==> src/rtl/effect_sequencer.sv <==
// ============================================================================
// effect_sequencer - four-slot light / sound / movement effect sequencer
// Revision: 1.0
// ============================================================================
`default_nettype none

module effect_sequencer #(
  parameter int DWELL_W     = 8,
  parameter int SND_TIMEOUT = 255
) (
  input  logic               clk,
  input  logic               rst,
  input  logic               start,
  input  logic               stop,
  input  logic               loop,
  input  logic               prog_we,
  input  logic [1:0]         prog_addr,
  input  logic [3:0]         prog_data,
  input  logic [DWELL_W-1:0] dwell,
  input  logic               snd_done,
  output logic               busy,
  output logic [1:0]         slot,
  output logic [1:0]         color,
  output logic               color_valid,
  output logic               snd_req,
  output logic [1:0]         snd_code,
  output logic [2:0]         move_en,
  output logic               err
);

  localparam int TO_W = $clog2(SND_TIMEOUT + 1);

  typedef enum logic [1:0] {
    IDLE     = 2'd0,
    FETCH    = 2'd1,
    DWELL    = 2'd2,
    SND_WAIT = 2'd3
  } state_t;

  state_t             state, state_nxt;
  logic [3:0]         prog [4];
  logic [DWELL_W-1:0] dwell_cnt;
  logic [TO_W-1:0]    to_cnt;
  logic [3:0]         op;
  logic               dwell_last;
  logic               to_last;
  logic               abort;

  assign op         = prog[slot];
  assign dwell_last = (dwell_cnt == '0);
  assign to_last    = (to_cnt == TO_W'(SND_TIMEOUT - 1));
  assign abort      = (state != IDLE) && stop;
  assign busy       = (state != IDLE);

  always_ff @(posedge clk or posedge rst) begin
    if (rst) state <= IDLE;
    else     state <= state_nxt;
  end

  always_comb begin
    state_nxt = state;
    case (state)
      IDLE:     if (start && !stop) state_nxt = FETCH;
      FETCH: begin
        case (op)
          4'b0001:                   state_nxt = IDLE;
          4'b1000, 4'b1001, 4'b1010: state_nxt = SND_WAIT;
          default:                   state_nxt = DWELL;
        endcase
      end
      SND_WAIT: if (snd_done || to_last) state_nxt = DWELL;
      DWELL: begin
        if (dwell_last) state_nxt = (slot == 2'd3 && !loop) ? IDLE : FETCH;
      end
      default:  state_nxt = IDLE;
    endcase
    // stop overrides every transition out of a running state
    if (abort) state_nxt = IDLE;
  end

  always_ff @(posedge clk or posedge rst) begin
    if (rst) begin
      for (int i = 0; i < 4; i++) prog[i] <= '0;
      slot        <= '0;
      color       <= '0;
      color_valid <= 1'b0;
      snd_req     <= 1'b0;
      snd_code    <= '0;
      move_en     <= '0;
      err         <= 1'b0;
      dwell_cnt   <= '0;
      to_cnt      <= '0;
    end else begin
      if (abort) begin
        snd_req <= 1'b0;
        move_en <= '0;
      end else begin
        case (state)
          IDLE: if (start && !stop) slot <= '0;
          FETCH: begin
            dwell_cnt <= dwell;
            case (op)
              4'b0000: ;
              4'b0001: begin
                color_valid <= 1'b0;
                move_en     <= '0;
                slot        <= '0;
              end
              4'b0100, 4'b0101, 4'b0110: begin
                color       <= op[1:0];
                color_valid <= 1'b1;
              end
              4'b1000, 4'b1001, 4'b1010: begin
                snd_code <= op[1:0];
                snd_req  <= 1'b1;
                to_cnt   <= '0;
              end
              4'b1100, 4'b1101, 4'b1110: move_en <= 3'b001 << op[1:0];
              default: err <= 1'b1;
            endcase
          end
          SND_WAIT: begin
            if (snd_done) begin
              snd_req <= 1'b0;
            end else if (to_last) begin
              snd_req <= 1'b0;
              err     <= 1'b1;
            end else begin
              to_cnt <= to_cnt + TO_W'(1);
            end
          end
          DWELL: begin
            if (dwell_last) begin
              move_en <= '0;
              slot    <= slot + 2'd1;
            end else begin
              dwell_cnt <= dwell_cnt - DWELL_W'(1);
            end
          end
          default: ;
        endcase
      end

      if (prog_we) begin
        if (state == IDLE) prog[prog_addr] <= prog_data;
        else               err             <= 1'b1;
      end
    end
  end

endmodule

`default_nettype wire
==> config.mk <==
export PLATFORM = ihp-sg13g2
export DESIGN_NAME = effect_sequencer
export DESIGN_NICKNAME = d
export VERILOG_FILES = /design/src/rtl/effect_sequencer.sv
export SDC_FILE = /design/constraint.sdc
export NUM_CORES = 1
export LEC_CHECK = 0
export ABC_CLOCK_PERIOD_IN_PS = 1400
export BUFFER_PORTS_ARGS = -buffer_cell sg13g2_buf_2
export CORE_MARGIN = 22
export CORE_UTILIZATION = 52
export CTS_CLUSTER_SIZE = 6
export DETAILED_ROUTE_END_ITERATION = 8
export PLACE_DENSITY_LB_ADDON = 0.05
export SLEW_MARGIN = 40
export SYNTH_ARGS = -nofsm -noshare
export SYNTH_HDL_FRONTEND = slang
export SYNTH_SLANG_ARGS = --single-unit
==> constraint.sdc <==
create_clock -name clk -period 1.4 [get_ports clk]
set_clock_uncertainty 0.15 [all_clocks]
set_input_delay 0 -clock clk [delete_from_list [all_inputs] [get_ports clk]]
set_output_delay 0 -clock clk [all_outputs]
set_load 0.02 [all_outputs]
==> impl_metrics.toml <==
[run_status]
status = "finished with violations"
violations = "negative setup slack"

[global_route]
grt_pass1_vias = 2251
track_usage = 0.0634
antenna_found_initial = 0
overflow = 0
grt_pass1_wl_um = 13700
grt_max_degree = 9

[drt]
vias_per_cell = 6.04
wire_per_inst_um = 23.5
wl_metal4_um = 168
metal3WireLength_um = 4040
route.detailed.drc = 0
wl_um = 8660
routedLengthmetal2_um = 4450
maxUsedRoutingLayer = "Metal4"
drtAntennaViolNets = 0
drtIter0Drc = 132
vias = 2222
drt_first_pass_iters = 4

[worst_hold_path]
hp-class = "input port to flop"

[placed_design]
placed_area_mm2 = 0.00506
gp_congestion = 0.506
port_buffers = 33
hpwlAfterDp_um = 6600
dpl.cell_count = 333

[clock_tree]
cts.path.max_buffers = 2
clkSinkCount = 46
clkTransAtPathRegs_ns = 0.05
h-tree-depth = 3
cts_buffers = 9
clkLatencyLatePin_ns = 0.23
cts-root-buf = "buf_4"
cts_tree = "done"

[floorplanning]
rows = 24
nWellTaps = 0
die_h_um = 138
core-area_mm2 = 0.00853
io_pins = 34
start_util = 0.540
die_w_um = 138
die_area_mm2 = 0.0191

[job]
drv_cap = 0

[timing]
worst_slew_pin_slew_ns = 0.252
rsz0062_at_grt = "yes"
min_period_ns = 1.40
layout_setup_ws_ns = -0.00310
fmax_mhz = 713
finalSetupViolCount = 1
hold_violations = 0
drv_fanout = 0
finalCritPeriodShare = 1.00
slew_violations = 0
slew_headroom = 0.899

[logic_synthesis]
syn_nets = 294
ys_seq_area_frac = 0.489
postSynthAreaPerCell_um2 = 16.9
netlist_area_mm2 = 0.00461
yosys-top-cells-area = "dfrbpq_1, mux2_1, o21ai_1, a21oi_1, nor2_1"
yosysTopAreaCellShare = 0.489
synth-seq-cells = 46
yosysWarnings = 1
synthCells = 273
yosysTopAreaCell = "dfrbpq_1"
synth.distinct_cells = 29

[layout]
finalNonFillerCells = 368
nNetsFinal = 384
drive_gt1_frac = 0.168
area_growth_pct = 20.9
layout_common_cells = "dfrbpq_1, buf_1, buf_2"
insertedDiodeCount = 0
fillers = 443
final_cell_area_mm2 = 0.00557
mostFrequentLayoutCell = "dfrbpq_1"

[setup_path]
cp_data_required_time_ns = 1.37
reg2reg_slack_ns = -0.003
cp-start-kind = "flop"
critical_path.cell_chain = "buf_2 -> mux4_1 -> inv_2 -> nand4_1 -> and2_2 -> buf_8 -> a21o_1"
critical_path.top_delay_family = "simple AND/OR/NAND/NOR gates"
worstPathArrival_ns = 1.38
r2r_cells = 7
crit_type = "flop to flop"
cp_num_cells = 7
critPathLaunch = "slot[0]"
endpoint_kind = "flop"
r2r_start = "slot[0]"
worst_path_max_delay_cell = "dfrbpq_2"
cpPeakStageDelay_ns = 0.24
crit_fanout = 8
critPathCapture = "to_cnt[1]"
timing.rr.end = "to_cnt[1]"
crit_buf_inv = 3

[pwr]
peakVddDrop_v = 0.00785
cellPowerDensity_mw_per_mm2 = 876
power.leakage_nw = 215
[cells in the mapped netlist, drive strengths merged]
cell type and number:
and4 1, o21ai 37, or2 3, nand4 8
nor4 1, and2 10, nor3 9, nand3 7
mux2 20, inv 17, a22oi 6, nor2 24
nand2 22, or3 3, a221oi 3, a21oi 19
nor2b 5, buf 12, nand3b 4, a21o 4
nand2b 8, mux4 4, dfrbpq 46
[power by group]
group,internal [W],total [W],switching [W]
clock network,0.000281,0.000588,0.000307
logic,0.000745,0.00153,0.000788
registers,0.00250,0.00276,0.000265
[state kept, by name, summed over array words and instances, names as in the netlist]
register     flops
prog            16
dwell_cnt        8
to_cnt           8
move_en          3
color            2
slot             2
snd_code         2
state            2
color_valid      1
err              1
snd_req          1
[routing by layer]
metal,vias to the layer above,GRT usage
Metal3,37,0.107
Metal4,0,0.00219
Metal1,1191,-
Metal2,994,0.150
Metal5,-,0
[stage by stage]
stage	total power (W)	worst slack [ns]	utilization	TNS, ns	hold WS (ns)
floorplan	0.00380	-0.0569	-	-0.306	-0.0208
global placement	0.00420	0.0524	0.593	0	0.0369
detailed placement	0.00422	-0.00470	0.593	-0.00470	0.0342
CTS	0.00485	0.00510	0.645	0	0.0175
global route	0.00516	-0.0890	0.653	-0.706	0.0281
finish	0.00488	-0.00310	0.653	-0.00310	0.0305
[cells by family (layout without fill, tap and decap cells)]
kind of cell | after synthesis | in the layout | share of synthesized area
flops | 46 | 46 | 0.489
buf+inv | 29 | 124 | 0.0520
mux | 24 | 24 | 0.112
compound gates | 69 | 69 | 0.145
simple gates | 105 | 105 | 0.203
[worst register-to-register path: cells and delay by family (launching register included)]
kind            cells  stage delay, ns
buf+inv             3            0.24
mux                 1            0.23
compound gates      1            0.11
flops               1            0.24
simple gates        2            0.33
[area by class of cell]
cell class	instances	area, um^2	share of cell area
sequential	46	2260	0.405
multi-input combinational	198	2150	0.385
timing repair buffer	91	900	0.161
clock buffer	14	167	0.0299
inverter	17	94.3	0.0169
clock inverter	2	10.9	0.00195
[repair_timing]
item                                    in CTS  in global routing
setup buffers                                0                  4
gates cloned                                 0                  0
pin swaps                                    0                  3
resized for setup                            1                  9
hold endpoints to repair                    36                  0
hold buffers                                16                  0
endpoints found under the setup margin       1                 15
[worst min-delay path by stage]
stage	from	endpoint	slack (ns)	cells past startpoint
4_1_cts	prog_addr[1]	prog[14]	0.02	4
6_report	prog_addr[1]	prog[14]	0.03	4
2_1_floorplan	prog_data[0]	prog[12]	-0.02	1
3_3_place_gp	stop	state[1]	0.04	2
3_5_place_dp	stop	state[1]	0.03	2
5_1_grt	prog_addr[1]	prog[14]	0.03	4
(Power assumes the default switching activity.)
